`src/rtl/hc595_chain_driver.sv`:
```
// hc595_chain_driver
// Shifts a WIDTH-bit word into a daisy chain of 74HC595 devices and latches it.
// The FSM walks SH_LO/SH_HI once per bit; CLR pulses SRCLR_n and LATCH strobes RCLK.
// Every pin is a flop fed from the next-state decode, so pins change together
// and no input reaches a pin combinationally.
module hc595_chain_driver #(
    parameter int N_CHIPS    = 2,
    parameter int CLK_DIV    = 4,
    parameter int LSB_FIRST  = 0,
    parameter int LATCH_HOLD = 2
) (
    input  logic                   i_clk,
    input  logic                   i_rst_n,
    input  logic [8*N_CHIPS-1:0]   i_Data,
    input  logic                   i_Valid,
    input  logic                   i_Clear,
    output logic                   o_Ready,
    output logic                   o_Done,
    output logic                   o_SER,
    output logic                   o_SRCLK,
    output logic                   o_RCLK,
    output logic                   o_SRCLR_n
);

    localparam int WIDTH   = 8 * N_CHIPS;
    localparam int CNT_MAX = (CLK_DIV > LATCH_HOLD) ? CLK_DIV : LATCH_HOLD;
    // +1 keeps the counters at least one bit wide when CLK_DIV = LATCH_HOLD = 1
    localparam int DIV_W   = $clog2(CNT_MAX + 1);
    localparam int BIT_W   = $clog2(WIDTH + 1);

    localparam logic [DIV_W-1:0] DIV_LAST  = DIV_W'(CLK_DIV - 1);
    localparam logic [DIV_W-1:0] HOLD_LAST = DIV_W'(LATCH_HOLD - 1);
    localparam logic [BIT_W-1:0] BIT_LAST  = BIT_W'(WIDTH - 1);

    typedef enum logic [2:0] {
        S_IDLE  = 3'd0,
        S_SH_LO = 3'd1,
        S_SH_HI = 3'd2,
        S_CLR   = 3'd3,
        S_LATCH = 3'd4
    } state_t;

    state_t             r_state;
    state_t             w_state_next;
    logic [DIV_W-1:0]   r_div;
    logic [DIV_W-1:0]   w_div_next;
    logic [BIT_W-1:0]   r_bit;
    logic [BIT_W-1:0]   w_bit_next;
    logic [WIDTH-1:0]   r_shreg;
    logic [WIDTH-1:0]   w_shreg_next;
    logic [WIDTH-1:0]   w_shreg_shifted;
    logic               w_ser_bit;

    logic               r_ready;
    logic               r_done;
    logic               r_ser;
    logic               r_srclk;
    logic               r_rclk;
    logic               r_srclr_n;
    logic               w_ready_next;
    logic               w_done_next;
    logic               w_ser_next;
    logic               w_srclk_next;
    logic               w_rclk_next;
    logic               w_srclr_n_next;

    // Shift register advanced by one bit in the configured direction
    always_comb begin
        w_shreg_shifted = r_shreg;
        if (LSB_FIRST != 0) begin
            w_shreg_shifted = {1'b0, r_shreg[WIDTH-1:1]};
        end else begin
            w_shreg_shifted = {r_shreg[WIDTH-2:0], 1'b0};
        end
    end

    // Bit presented on SER is the outgoing end of the next shift-register value
    always_comb begin
        w_ser_bit = 1'b0;
        if (LSB_FIRST != 0) begin
            w_ser_bit = w_shreg_next[0];
        end else begin
            w_ser_bit = w_shreg_next[WIDTH-1];
        end
    end

    // Next-state, divider, bit-counter and shift-register decode
    always_comb begin
        w_state_next = r_state;
        w_div_next   = r_div;
        w_bit_next   = r_bit;
        w_shreg_next = r_shreg;
        case (r_state)
            S_IDLE: begin
                w_div_next = {DIV_W{1'b0}};
                w_bit_next = {BIT_W{1'b0}};
                if (i_Clear) begin
                    w_state_next = S_CLR;
                    w_shreg_next = {WIDTH{1'b0}};
                end else if (i_Valid) begin
                    w_state_next = S_SH_LO;
                    w_shreg_next = i_Data;
                end else begin
                    w_state_next = S_IDLE;
                end
            end
            S_SH_LO: begin
                if (r_div == DIV_LAST) begin
                    w_div_next   = {DIV_W{1'b0}};
                    w_state_next = S_SH_HI;
                end else begin
                    w_div_next = r_div + {{(DIV_W-1){1'b0}}, 1'b1};
                end
            end
            S_SH_HI: begin
                if (r_div == DIV_LAST) begin
                    w_div_next   = {DIV_W{1'b0}};
                    w_shreg_next = w_shreg_shifted;
                    if (r_bit == BIT_LAST) begin
                        w_bit_next   = {BIT_W{1'b0}};
                        w_state_next = S_LATCH;
                    end else begin
                        w_bit_next   = r_bit + {{(BIT_W-1){1'b0}}, 1'b1};
                        w_state_next = S_SH_LO;
                    end
                end else begin
                    w_div_next = r_div + {{(DIV_W-1){1'b0}}, 1'b1};
                end
            end
            S_CLR: begin
                if (r_div == DIV_LAST) begin
                    w_div_next   = {DIV_W{1'b0}};
                    w_state_next = S_LATCH;
                end else begin
                    w_div_next = r_div + {{(DIV_W-1){1'b0}}, 1'b1};
                end
            end
            S_LATCH: begin
                if (r_div == HOLD_LAST) begin
                    w_div_next   = {DIV_W{1'b0}};
                    w_state_next = S_IDLE;
                end else begin
                    w_div_next = r_div + {{(DIV_W-1){1'b0}}, 1'b1};
                end
            end
            default: begin
                w_state_next = S_IDLE;
                w_div_next   = {DIV_W{1'b0}};
                w_bit_next   = {BIT_W{1'b0}};
            end
        endcase
    end

    // Pin values for the state being entered, so the registered pins track the state
    always_comb begin
        w_ready_next   = (w_state_next == S_IDLE);
        w_done_next    = (r_state == S_LATCH) && (w_state_next == S_IDLE);
        w_srclk_next   = (w_state_next == S_SH_HI);
        w_rclk_next    = (w_state_next == S_LATCH);
        w_srclr_n_next = (w_state_next != S_CLR);
        w_ser_next     = 1'b0;
        if ((w_state_next == S_SH_LO) || (w_state_next == S_SH_HI)) begin
            w_ser_next = w_ser_bit;
        end else begin
            w_ser_next = 1'b0;
        end
    end

    // State, counters and shift register
    always_ff @(posedge i_clk or negedge i_rst_n) begin
        if (!i_rst_n) begin
            r_state <= S_IDLE;
            r_div   <= {DIV_W{1'b0}};
            r_bit   <= {BIT_W{1'b0}};
            r_shreg <= {WIDTH{1'b0}};
        end else begin
            r_state <= w_state_next;
            r_div   <= w_div_next;
            r_bit   <= w_bit_next;
            r_shreg <= w_shreg_next;
        end
    end

    // Output pin registers
    always_ff @(posedge i_clk or negedge i_rst_n) begin
        if (!i_rst_n) begin
            r_ready   <= 1'b1;
            r_done    <= 1'b0;
            r_ser     <= 1'b0;
            r_srclk   <= 1'b0;
            r_rclk    <= 1'b0;
            r_srclr_n <= 1'b1;
        end else begin
            r_ready   <= w_ready_next;
            r_done    <= w_done_next;
            r_ser     <= w_ser_next;
            r_srclk   <= w_srclk_next;
            r_rclk    <= w_rclk_next;
            r_srclr_n <= w_srclr_n_next;
        end
    end

    assign o_Ready   = r_ready;
    assign o_Done    = r_done;
    assign o_SER     = r_ser;
    assign o_SRCLK   = r_srclk;
    assign o_RCLK    = r_rclk;
    assign o_SRCLR_n = r_srclr_n;

endmodule

```
`config.mk`:
```
export PLATFORM = ihp-sg13g2
export DESIGN_NAME = hc595_chain_driver
export DESIGN_NICKNAME = d
export VERILOG_FILES = /design/src/rtl/hc595_chain_driver.sv
export SDC_FILE = /design/constraint.sdc
export NUM_CORES = 1
export LEC_CHECK = 0
export ABC_AREA = 1
export BUFFER_PORTS_ARGS = -buffer_cell sg13g2_buf_2
export CAP_MARGIN = 15
export CELL_PAD_IN_SITES_DETAIL_PLACEMENT = 1
export CELL_PAD_IN_SITES_GLOBAL_PLACEMENT = 2
export CORE_ASPECT_RATIO = 1.4
export CORE_MARGIN = 24
export CORE_UTILIZATION = 35
export CTS_BUF_LIST = sg13g2_buf_2
export DETAILED_ROUTE_END_ITERATION = 7
export GPL_ROUTABILITY_DRIVEN = 0
export PLACE_DENSITY = 0.77
export RECOVER_POWER = 50
export SYNTH_ARGS = -nofsm -noshare
export SYNTH_HDL_FRONTEND = slang
export SYNTH_SLANG_ARGS = --single-unit
export TNS_END_PERCENT = 30
```
`constraint.sdc`:
```
create_clock -name i_clk -period 2.5 [get_ports i_clk]
set_input_delay 0.25 -clock i_clk [delete_from_list [all_inputs] [get_ports i_clk]]
set_output_delay 0.25 -clock i_clk [all_outputs]
set_load 0.05 [all_outputs]
```
# Yosys cells after proc, flatten, opt, wreduce, memory -nomap -nowiden
# Cells that the tools add are included.
[op_classes] add_sub_neg=2 n_eq_ne=13 muxes=19 bitwise_logic=1 reduce_logical=9
[op_table] operator="two-way mux 16 bit" count=3
[op_table] operator="case mux 16 bit (2 select lines)" count=1
[op_table] operator="two-way mux 3 bit" count=7
[op_table] operator="case mux 3 bit (5 select lines)" count=1
[op_table] operator="equality test 3 x 2 -> 1 bit (second input constant)" count=4
[op_table] operator="two-way mux 5 bit" count=2
[op_table] operator="case mux 5 bit (2 select lines)" count=1
[op_table] operator="equality test 3 x 1 -> 1 bit (second input constant)" count=3
[op_table] operator="equality test 3 bit (second input constant)" count=2
[op_table] operator="zero test 3 bit" count=2
[op_table] operator="case mux 3 bit (2 select lines)" count=1
[op_table] operator="OR reduction 3 bit" count=2
[op_table] operator="adder 5 x 1 -> 5 bit (second input constant)" count=1
[op_table] operator="equality test 5 x 4 -> 1 bit (second input constant)" count=1
[op_table] operator="adder 3 x 1 -> 3 bit (second input constant)" count=1
[op_table] operator="inequality test 3 x 2 -> 1 bit (second input constant)" count=1
[op_table] operator="inequality test 3 bit (second input constant)" count=1
[op_table] operator="AND reduction 3 bit" count=1
[op_table] operator="two-way mux 1 bit" count=2
[op_table] operator="two-way mux 2 bit" count=1
[op_table] operator="inequality test 2 bit (second input constant)" count=1
[op_table] operator="AND reduction 2 bit" count=1
[op_table] operator="nonzero test 2 bit" count=1
[op_table] operator="logical AND 1 bit" count=1
[op_table] operator="2 further kinds" count=2
[totals] ff_bits=33 in_bits=20 elab_cells=55

# Longest topological paths before layout
# Gate-level depths: netlist (run 1).
[logic_depth] word_depth=7 mapped_depth=8 depth_no_buf=8

# Worst setup path before layout (run 1)
# No wires, ideal clock.
[synth_timing] kind="register to register" from="register, netlist name o_RCLK" to="register r_shreg[0]" arrival_ns=1.036 required_time_ns=2.383 slack_ns=1.347 stages_incl_launch_ff=6 n_path_buf=1 path_cell_list="dfrbpq_1 > inv_1 > nand3_1 > o21ai_1 > buf_8 > a21o_1"
[synth_lines] item="end signal: assignment" line="175" source="r_shreg <= {WIDTH{1'b0}};"
[synth_lines] item="end signal: assignment" line="180" source="r_shreg <= w_shreg_next;"
[synth_lines] item="end: declaration" line="49" source="logic [WIDTH-1:0] r_shreg;"

# Worst setup path after layout (run 1)
[layout_timing] from="register r_state[1]" to="register r_shreg[0]"
[layout_via] elab_chain_len=3
[layout_rtl] item="start: declaration" line="43" source="state_t r_state;"
[layout_rtl] item="start signal: assignment" line="177" source="r_state <= w_state_next;"
[layout_rtl] item="equality test 3 x 2 -> 1 bit / zero test 3 bit (equally long branches)" line="93" source="case (r_state)"
[layout_rtl] item="inequality test 2 bit (no source line) (tied with other cells)"
[layout_rtl] item="AND reduction 3 bit (no source line)"
# Parallel ways exist; a longest one is shown, timed or not.
# A chain may end at the register's enable or synchronous reset.

==> results.toml, run 1 <==
[outcome]
outcome = "finished clean"

[worst_setup_path]
r2r_slack_ps = 1130
endpoint_kind = "flip-flop"
r2r_start = "r_state[1]"
r2r_cells = 5
critical-path-max-stage-delay_ps = 360
critical_path.max_fanout = 8
crit_chain = "nor2_2 > nand3_1 > o21ai_1 > buf_1 > a21o_1"
startpoint = "r_state[1]"
worst_setup_path_start_kind = "flip-flop"
crit_end = "r_shreg[0]"
reg2reg_to = "r_shreg[0]"
slowest_stage = "o21ai_1"
setup.worst_path.class = "flip-flop to flip-flop"
cp.arrival_ps = 1510
cp.required_ps = 2640

[floorplanning]
initial_core_util_pct = 36.99
core_region_area_mm2 = 0.007265
pin_count = 26
rows = 26
die_area_mm2 = 0.01851
n_tap_cell = 0
die_h_um = 151.7
die_x_um = 122.1

[synthesis]
syn_area_per_cell_um2 = 15.71
ys_types = 19
synthFlopType = "dfrbpq_1"
synthTopCellsByCount = "51 x nand2_1, 32 x dfrbpq_1, 24 x inv_1"
yosysTopAreaCell = "dfrbpq_1"
ys_seq_area_share_pct = 58.35
synth_area_mm2 = 0.002687
synth.most_common_cell = "nand2_1"
synth_fp_nets = 191
synth_area_leaders = "dfrbpq_1 58%, nand2_1 14%, a22oi_1 6.1%, inv_1 4.9%, nor2_1 3.2%"
synthesis.instances = 171
synth-seq-cells = 32
yosysTopAreaCellShare_pct = 58.35
ys_warn_count = 1

[route]
totalWireLength_mm = 5.207
drt_iter0_markers = 31
wl_per_cell_um = 24.68
vias = 1201
drc = 0
viasPerCell = 5.692
wl_metal3_mm = 2.155
firstDrtPassIters = 3
wl_metal4_um = 65
wl_metal2_mm = 2.986
postRouteAntennaNets = 0

[power_and_ir_drop]
peakVddDrop_mv = 2.507
leakage_uw = 0.2594
powerDensity_mw_per_mm2 = 544.2
finalPower_uw = 1640

[timing]
fin_skew_ps = 11.43
rsz0062_at_grt = "no"
setup_viol = 0
fin_crit_ps = 1370
fin_crit_sh_pct = 54.81
final_hold_viol_count = 0
max_freq_ghz = 0.7297
max-slew-margin-rel_pct = 84.94
drv_slew = 0
tightest_slew_ps = 377.5
drv_fanout = 0
fin_setup_tns_ps = 0

[grt]
grt_pass1_vias = 1306
grt_pass1_wl_mm = 8.323
antenna_found_initial = 0
overflow = 0
grt_start_max_net_pins = 9
grt_usage_pct = 4.265

[layout]
utilization_pct = 41.48
nFillCells = 522
diodes = 0
drive_gt1_share_pct = 15.64
area_growth_pct = 12.15
stdcell_count = 211
finalNetCount = 233

[clocking]
clk-insertion-delay-late_ps = 250
clock-root-buffer = "buf_2"
cts_setup_buffers = 0
clk_path_buf_depth = 2
h-tree-depth = 3
clk_pin_slew_worst_paths_ps = 60
post_cts_resized = 0
cts_buffers = 9
cts_tree = "done"
cts_hold_buf = 0
numClockSinks = 32

[hold_path]
min_path_type = "primary input to flip-flop"

[placed_design]
port_buffers = 25
numPlacedInstances = 202
dpl.hpwl_mm = 4.113

[flow_run]
maxCapViolCount = 0
cells by family after synthesis:
kind of cell	share of synthesized area, %
AO/OA/AOI/OAI	11.39
XOR/XNOR	0.5403
buffers and inverters	6.348
flip-flops	58.35
AND/OR/NAND/NOR	23.37
area by class of cell:
class,instances,area (µm²),share of cell area [%]
clock buffers,9,81.65,2.709
inverters,24,130.6,4.335
multi-input cells,112,948.9,31.49
flip-flops and latches,32,1568,52.02
repair buffers,34,284.9,9.452
worst min-delay path by stage:
stage | from | endpoint | cells past startpoint
finish | i_Data[13] | r_shreg[13] | 3
detailed placement | r_bit[4] | r_bit[4] | 2
CTS | i_Data[13] | r_shreg[13] | 3
global placement | r_bit[4] | r_bit[4] | 2
floorplan | r_bit[4] | r_bit[4] | 2
global route | i_Data[10] | r_shreg[10] | 3
per-stage QoR:
step	cell area, µm²	setup WS (ps)	hold WS [ps]
floorplan	2687	1347	249.0
global placement	2939	1183	269.4
detailed placement	2939	1135	276.2
CTS	3021	1111	184.5
global route	3014	985.7	162.0
finish	3014	1130	197.2
sequential cells by signal, indices dropped and copies added (netlist names):
register,count
o_SRCLK,1
o_RCLK,1
o_Done,1
r_state,2
o_SRCLR_n,1
r_shreg,16
r_bit,5
o_Ready,1
r_div,3
o_SER,1
power breakdown:
group / switching, µW / internal (µW)
combinational: 292 / 137
clock: 112 / 70.3
sequential: 72.5 / 955
critical path, delay by kind of cell (launching register included):
family	cells	cell delay [ps]
compound gates	2	500
flops	1	240
simple gates	2	270
buf+inv	1	240
cell usage in the layout (no fill, tap or decap):
cell       n
nand3_1    8
inv_1     24
nor2_2     2
nor2b_2    1
buf_2     30
buf_1     13
nor3_1     4
xnor2_1    1
nand2b_1   1
nor2b_1    1
a21o_1     2
o21ai_1    4
nand2_1   51
and2_1     1
a21oi_1    9
nor2_1    12
a22oi_1   15
dfrbpq_1  32
per-layer routing:
metal | share of wire, % | GRT usage, % | vias to the layer above
Metal1 | - | - | 658
Metal4 | 1.2 | 0.09744 | 0
Metal5 | 0 | 0 | -
Metal2 | 57 | 10.67 | 530
Metal3 | 41 | 6.637 | 13
Power figures use the tool's default switching activity.
==> run 2, diff against run 1 <==
- CORE_UTILIZATION: 35 -> 33
- clock period: 2.5 -> 1.2 ns (I/O delays scaled with it)
==> results.toml, run 2 (same netlist as run 1, synthesis figures left out) <==
[worst_setup_path]
r2r_cells = 6
path_depth = 6
cp.arrival_ps = 1220
setup.worst_path.class = "flip-flop to flip-flop"
slowest_stage = "dfrbpq_1"
crit_chain = "inv_1 > nand3_1 > nor2b_2 > buf_2 > a22oi_1 > nand2_1"
reg2reg_to = "r_shreg[6]"
r2r_start = "o_RCLK"
r2r_slack_ps = 110
worst_setup_path_start_kind = "flip-flop"
critPathTopFamily = "simple AND/OR/NAND/NOR gates"
worst-path-buf-inv = 2
crit_end = "r_shreg[6]"
cp.required_ps = 1320
critical-path-max-stage-delay_ps = 230
startpoint = "o_RCLK"
critical_path.max_fanout = 8
endpoint_kind = "flip-flop"

[clocking]
h-tree-depth = 3
cts_buffers = 9
numClockSinks = 32
clk-insertion-delay-late_ps = 230
clk_pin_slew_worst_paths_ps = 50
clk_path_buf_depth = 2
cts_tree = "done"
clock-root-buffer = "buf_2"

[timing]
setup_viol = 0
finalWorstSetupSlack_ps = 106.4
drv_fanout = 0
final_hold_viol_count = 0
max-slew-margin-rel_pct = 90.85
fin_skew_ps = 2.199
hold_slack_ps = 56.07
rsz0062_at_grt = "yes"
fin_setup_tns_ps = 0
max_freq_ghz = 0.9144
drv_slew = 0
fin_crit_sh_pct = 91.13
fin_crit_ps = 1094
tightest_slew_ps = 229.5

[grt]
grt_pass1_vias = 1374
antenna_found_initial = 0
use_metal4_pct = 0.1214
grt-busiest-layer = "Metal2"
grt_usage_pct = 4.282
grt_pass1_wl_mm = 8.877
overflow = 0
use_metal3_pct = 6.218
grt_start_max_net_pins = 9
use_metal2_pct = 11.46

[route]
totalWireLength_mm = 5.376
wl_per_cell_um = 24.77
wl_metal2_mm = 3.001
wl_metal3_mm = 2.233
wl_metal4_um = 142
drt_iter0_markers = 33
drc = 0
postRouteAntennaNets = 0
vias = 1252
viasPerCell = 5.770
firstDrtPassIters = 4

[placed_design]
dpl_cell_area_mm2 = 0.002992
numPlacedInstances = 208
dpl.hpwl_mm = 4.251
port_buffers = 25
place_ws_ps = 62.17

[flow_run]
maxCapViolCount = 0

[layout]
stdcell_count = 217
drive_gt1_share_pct = 18.89
layout_common_cells = "51 x nand2_1, 36 x buf_2, 32 x dfrbpq_1, 24 x inv_1, 15 x a22oi_1"
layout_commonest_cell = "nand2_1"
regMostFlops = "r_shreg"
design_area_mm2 = 0.003079
largestRegisters = "r_shreg (16), r_bit (5), r_div (3)"
finalNetCount = 239
area_growth_pct = 14.58
largest_register_ffs = 16
diodes = 0

[hold_path]
min_path_type = "primary input to async pin"

[floorplanning]
rows = 27
initial_core_util_pct = 34.72
die_x_um = 124.3
core_region_area_mm2 = 0.007740
pin_count = 26
n_tap_cell = 0
die_h_um = 154.8
die_area_mm2 = 0.01923

[power_and_ir_drop]
peakVddDrop_mv = 8.581
leakage_uw = 0.2790
powerDensity_mw_per_mm2 = 1136

[outcome]
outcome = "finished clean"
-- run 2: cell types whose count changed in the layout (fill, tap and decap cells not counted), sizes merged --
cell,previous run,this run
buf,43,49
-- run 2: layout make-up --
class | count | area, µm²
Fill cell | 578 | 4661
Sequential cell | 32 | 1568
Multi-Input combinational cell | 112 | 952.6
Timing Repair Buffer | 40 | 346.6
Inverter | 24 | 130.6
Clock buffer | 9 | 81.65
-- run 2: report_power, final --
part	total [µW]	internal, µW	switching, µW
combinational	995	337	658
sequential	2130	1990	138
clock	376	147	229
total	3500	2470	1030
-- run 2: timing repair --
item                       4_1_cts  5_1_grt
setup buffers                    0        1
setup endpoints to repair        0       18
resized for setup                0        3
hold buffers                     0        0
-- run 2: worst min path at each step --
| stage | end | slack [ps] | cells after the start |
|---|---|---|---|
| floorplan | o_Done | 220 | 0 |
| global placement | r_bit[4] | 260 | 2 |
| detailed placement | r_bit[4] | 260 | 2 |
| CTS | r_shreg[3] | 40 | 1 |
| global route | r_shreg[3] | 20 | 1 |
| finish | r_shreg[3] | 60 | 1 |
-- run 2: worst reg2reg max path, stage by stage (launching register included) --
cell and delay, ps:
dfrbpq_1 230, inv_1 100, nand3_1 180, nor2b_2 160, buf_2 170, a22oi_1 80, nand2_1 50
-- run 2: through the flow --
| step | power [µW] | utilization (%) |
|---|---|---|
| final | 3499 | 39.78 |
| after global routing | 3739 | 39.78 |
| after CTS | 3512 | 39.71 |
| after detailed placement | 3129 | 38.65 |
| after global placement | 3083 | 38.65 |
| after floorplan | 2815 | - |
-- run 2: layer usage --
| layer | part of all wire, % | vias to the layer above |
|---|---|---|
| Metal1 | - | 673 |
| Metal2 | 56 | 561 |
| Metal3 | 42 | 18 |
| Metal4 | 2.6 | 0 |
| Metal5 | 0 | - |
==> run 3, diff against run 2 <==
- ABC_AREA: 1 -> default
- CORE_UTILIZATION: 33 -> 34
==> results.toml, run 3 <==
[clocking]
cts_buffers = 9
clk-insertion-delay-late_ps = 240
h-tree-depth = 3
cts_setup_buffers = 0
clk_pin_slew_worst_paths_ps = 50
numClockSinks = 32
cts_tree = "done"
clock-root-buffer = "buf_2"
clk_path_buf_depth = 2

[worst_setup_path]
cp.arrival_ps = 1210
r2r_start = "r_state[0]"
r2r_cells = 6
reg2reg_to = "r_bit[1]"
endpoint_kind = "flip-flop"
r2r_slack_ps = 110
cp.required_ps = 1310
worst_setup_path_start_kind = "flip-flop"
startpoint = "r_state[0]"
setup.worst_path.class = "flip-flop to flip-flop"
critical_path.max_fanout = 6
crit_end = "r_bit[1]"

[layout]
utilization_pct = 39.11
largest_register_ffs = 16
area_growth_pct = 11.01
layout_common_cells = "34 x buf_2, 32 x dfrbpq_1, 30 x o21ai_1, 22 x inv_1, 17 x buf_1"
largestRegisters = "r_shreg (16), r_bit (5), r_div (3)"
regMostFlops = "r_shreg"
layout_commonest_cell = "buf_2"
diodes = 0
drive_gt1_share_pct = 17.81
finalNetCount = 241

[power_and_ir_drop]
finalPower_uw = 3498
leakage_uw = 0.3055
peakVddDrop_mv = 12.38
powerDensity_mw_per_mm2 = 1080

[synthesis]
yosysTopAreaCell = "dfrbpq_1"
synth_area_mm2 = 0.002918
synth-seq-cells = 32
synthesis.instances = 178
synth_area_leaders = "dfrbpq_1 54%, o21ai_1 9.3%, a22oi_1 5.6%, inv_1 4.1%, buf_8 2.4%"
synthFlopType = "dfrbpq_1"
ys_warn_count = 1
yosysTopAreaCellShare_pct = 53.74
ys_types = 27
synth_fp_nets = 198
syn_area_per_cell_um2 = 16.39
synthTopCellsByCount = "32 x dfrbpq_1, 30 x o21ai_1, 22 x inv_1"
ys_seq_area_share_pct = 53.74
synth.most_common_cell = "dfrbpq_1"

[timing]
fin_crit_sh_pct = 91.23
drv_fanout = 0
hold_slack_ps = 58.29
rsz0062_at_grt = "no"
fin_skew_ps = 7.360
max_freq_ghz = 0.9135
tightest_slew_ps = 246.9
final_hold_viol_count = 0
setup_viol = 0
fin_crit_ps = 1095
max-slew-margin-rel_pct = 90.15
drv_slew = 0
fin_setup_tns_ps = 0

[grt]
use_metal3_pct = 6.006
grt_usage_pct = 4.337
antenna_found_initial = 0
use_metal4_pct = 0
grt_pass1_vias = 1409
overflow = 0
grt_pass1_wl_mm = 9.280
grt_start_max_net_pins = 9
grt-busiest-layer = "Metal2"
use_metal2_pct = 12.14

[floorplanning]
rows = 28
n_tap_cell = 0
die_area_mm2 = 0.01990
initial_core_util_pct = 35.23
die_x_um = 126.3
die_h_um = 157.6
core_region_area_mm2 = 0.008281
pin_count = 26

[placed_design]
dpl.hpwl_mm = 4.730
port_buffers = 25

[hold_path]
min_from = "i_Data[0]"
min_path_type = "primary input to flip-flop"

[route]
drc = 0
wl_metal4_um = 70
wl_metal3_mm = 2.407
wl_metal2_mm = 3.487
totalWireLength_mm = 5.965
firstDrtPassIters = 4
postRouteAntennaNets = 0
viasPerCell = 6.342
drt_iter0_markers = 68
wl_per_cell_um = 27.24
vias = 1389

[outcome]
outcome = "finished clean"

[flow_run]
maxCapViolCount = 0
[run 3: cell types whose count changed in the layout (fill, tap and decap cells not counted), moves of 5 or more]
cell     delta
nand2_1    -42
nor2b_1     +5
buf_1       +5
o21ai_1    +26
[run 3: cells by family (layout without fill, tap and decap cells)]
family,after synthesis,in the layout,share of synthesized area (%)
DFF,32,32,53.74
and+or+nand+nor,59,59,18.72
xor gates and xnor gates,1,1,0.4976
AOI/OAI and AO/OA,53,53,17.89
buffers and inverters,33,74,9.144
[run 3: cell type report]
class	instances	area [µm²]
clock buffer	9	81.65
fill	608	5042
inverter	22	119.8
multi-input combinational	113	1096
sequential	32	1568
timing repair buffer	43	373.8
[run 3: critical path, stage by stage (launching register included)]
cell and delay, ps:
dfrbpq_1 190, buf_1 140, buf_1 160, inv_1 110
nor2_1 230, o21ai_1 100, o21ai_1 50
[run 3: how the worst min path moves through the flow]
stage                 end  slack (ps)  cells after the start
4_1_cts        r_shreg[0]          50                      3
3_5_place_dp     r_bit[4]         260                      2
5_1_grt        r_shreg[0]          40                      3
2_1_floorplan      o_Done         220                      0
3_3_place_gp     r_bit[4]         250                      2
6_report       r_shreg[0]          60                      3
[run 3: through the flow]
stage | worst slack [ps] | area (µm²) | std cells
6_report | 105.3 | 3239 | 219
5_1_grt | 11.89 | 3239 | 219
4_1_cts | 75.46 | 3231 | 219
3_5_place_dp | 114.2 | 3150 | 210
3_3_place_gp | 141.6 | 3150 | 210
2_1_floorplan | 143.8 | 2918 | 178
[run 3: metal layers]
| metal | part of all wire [%] | vias to the layer above |
|---|---|---|
| Metal2 | 58 | 652 |
| Metal4 | 1.2 | 0 |
| Metal1 | - | 719 |
| Metal5 | 0 | - |
| Metal3 | 40 | 18 |
[run 3: power breakdown]
group / total (µW) / internal, µW / switching (µW)
clock network: 373 / 147 / 227
logic: 1070 / 392 / 675
registers: 2060 / 1920 / 141
total: 3500 / 2450 / 1040
[run 3: repair_timing]
action	CTS	global route
resized for setup	0	3
hold buffers	0	0
setup endpoints to repair	0	3
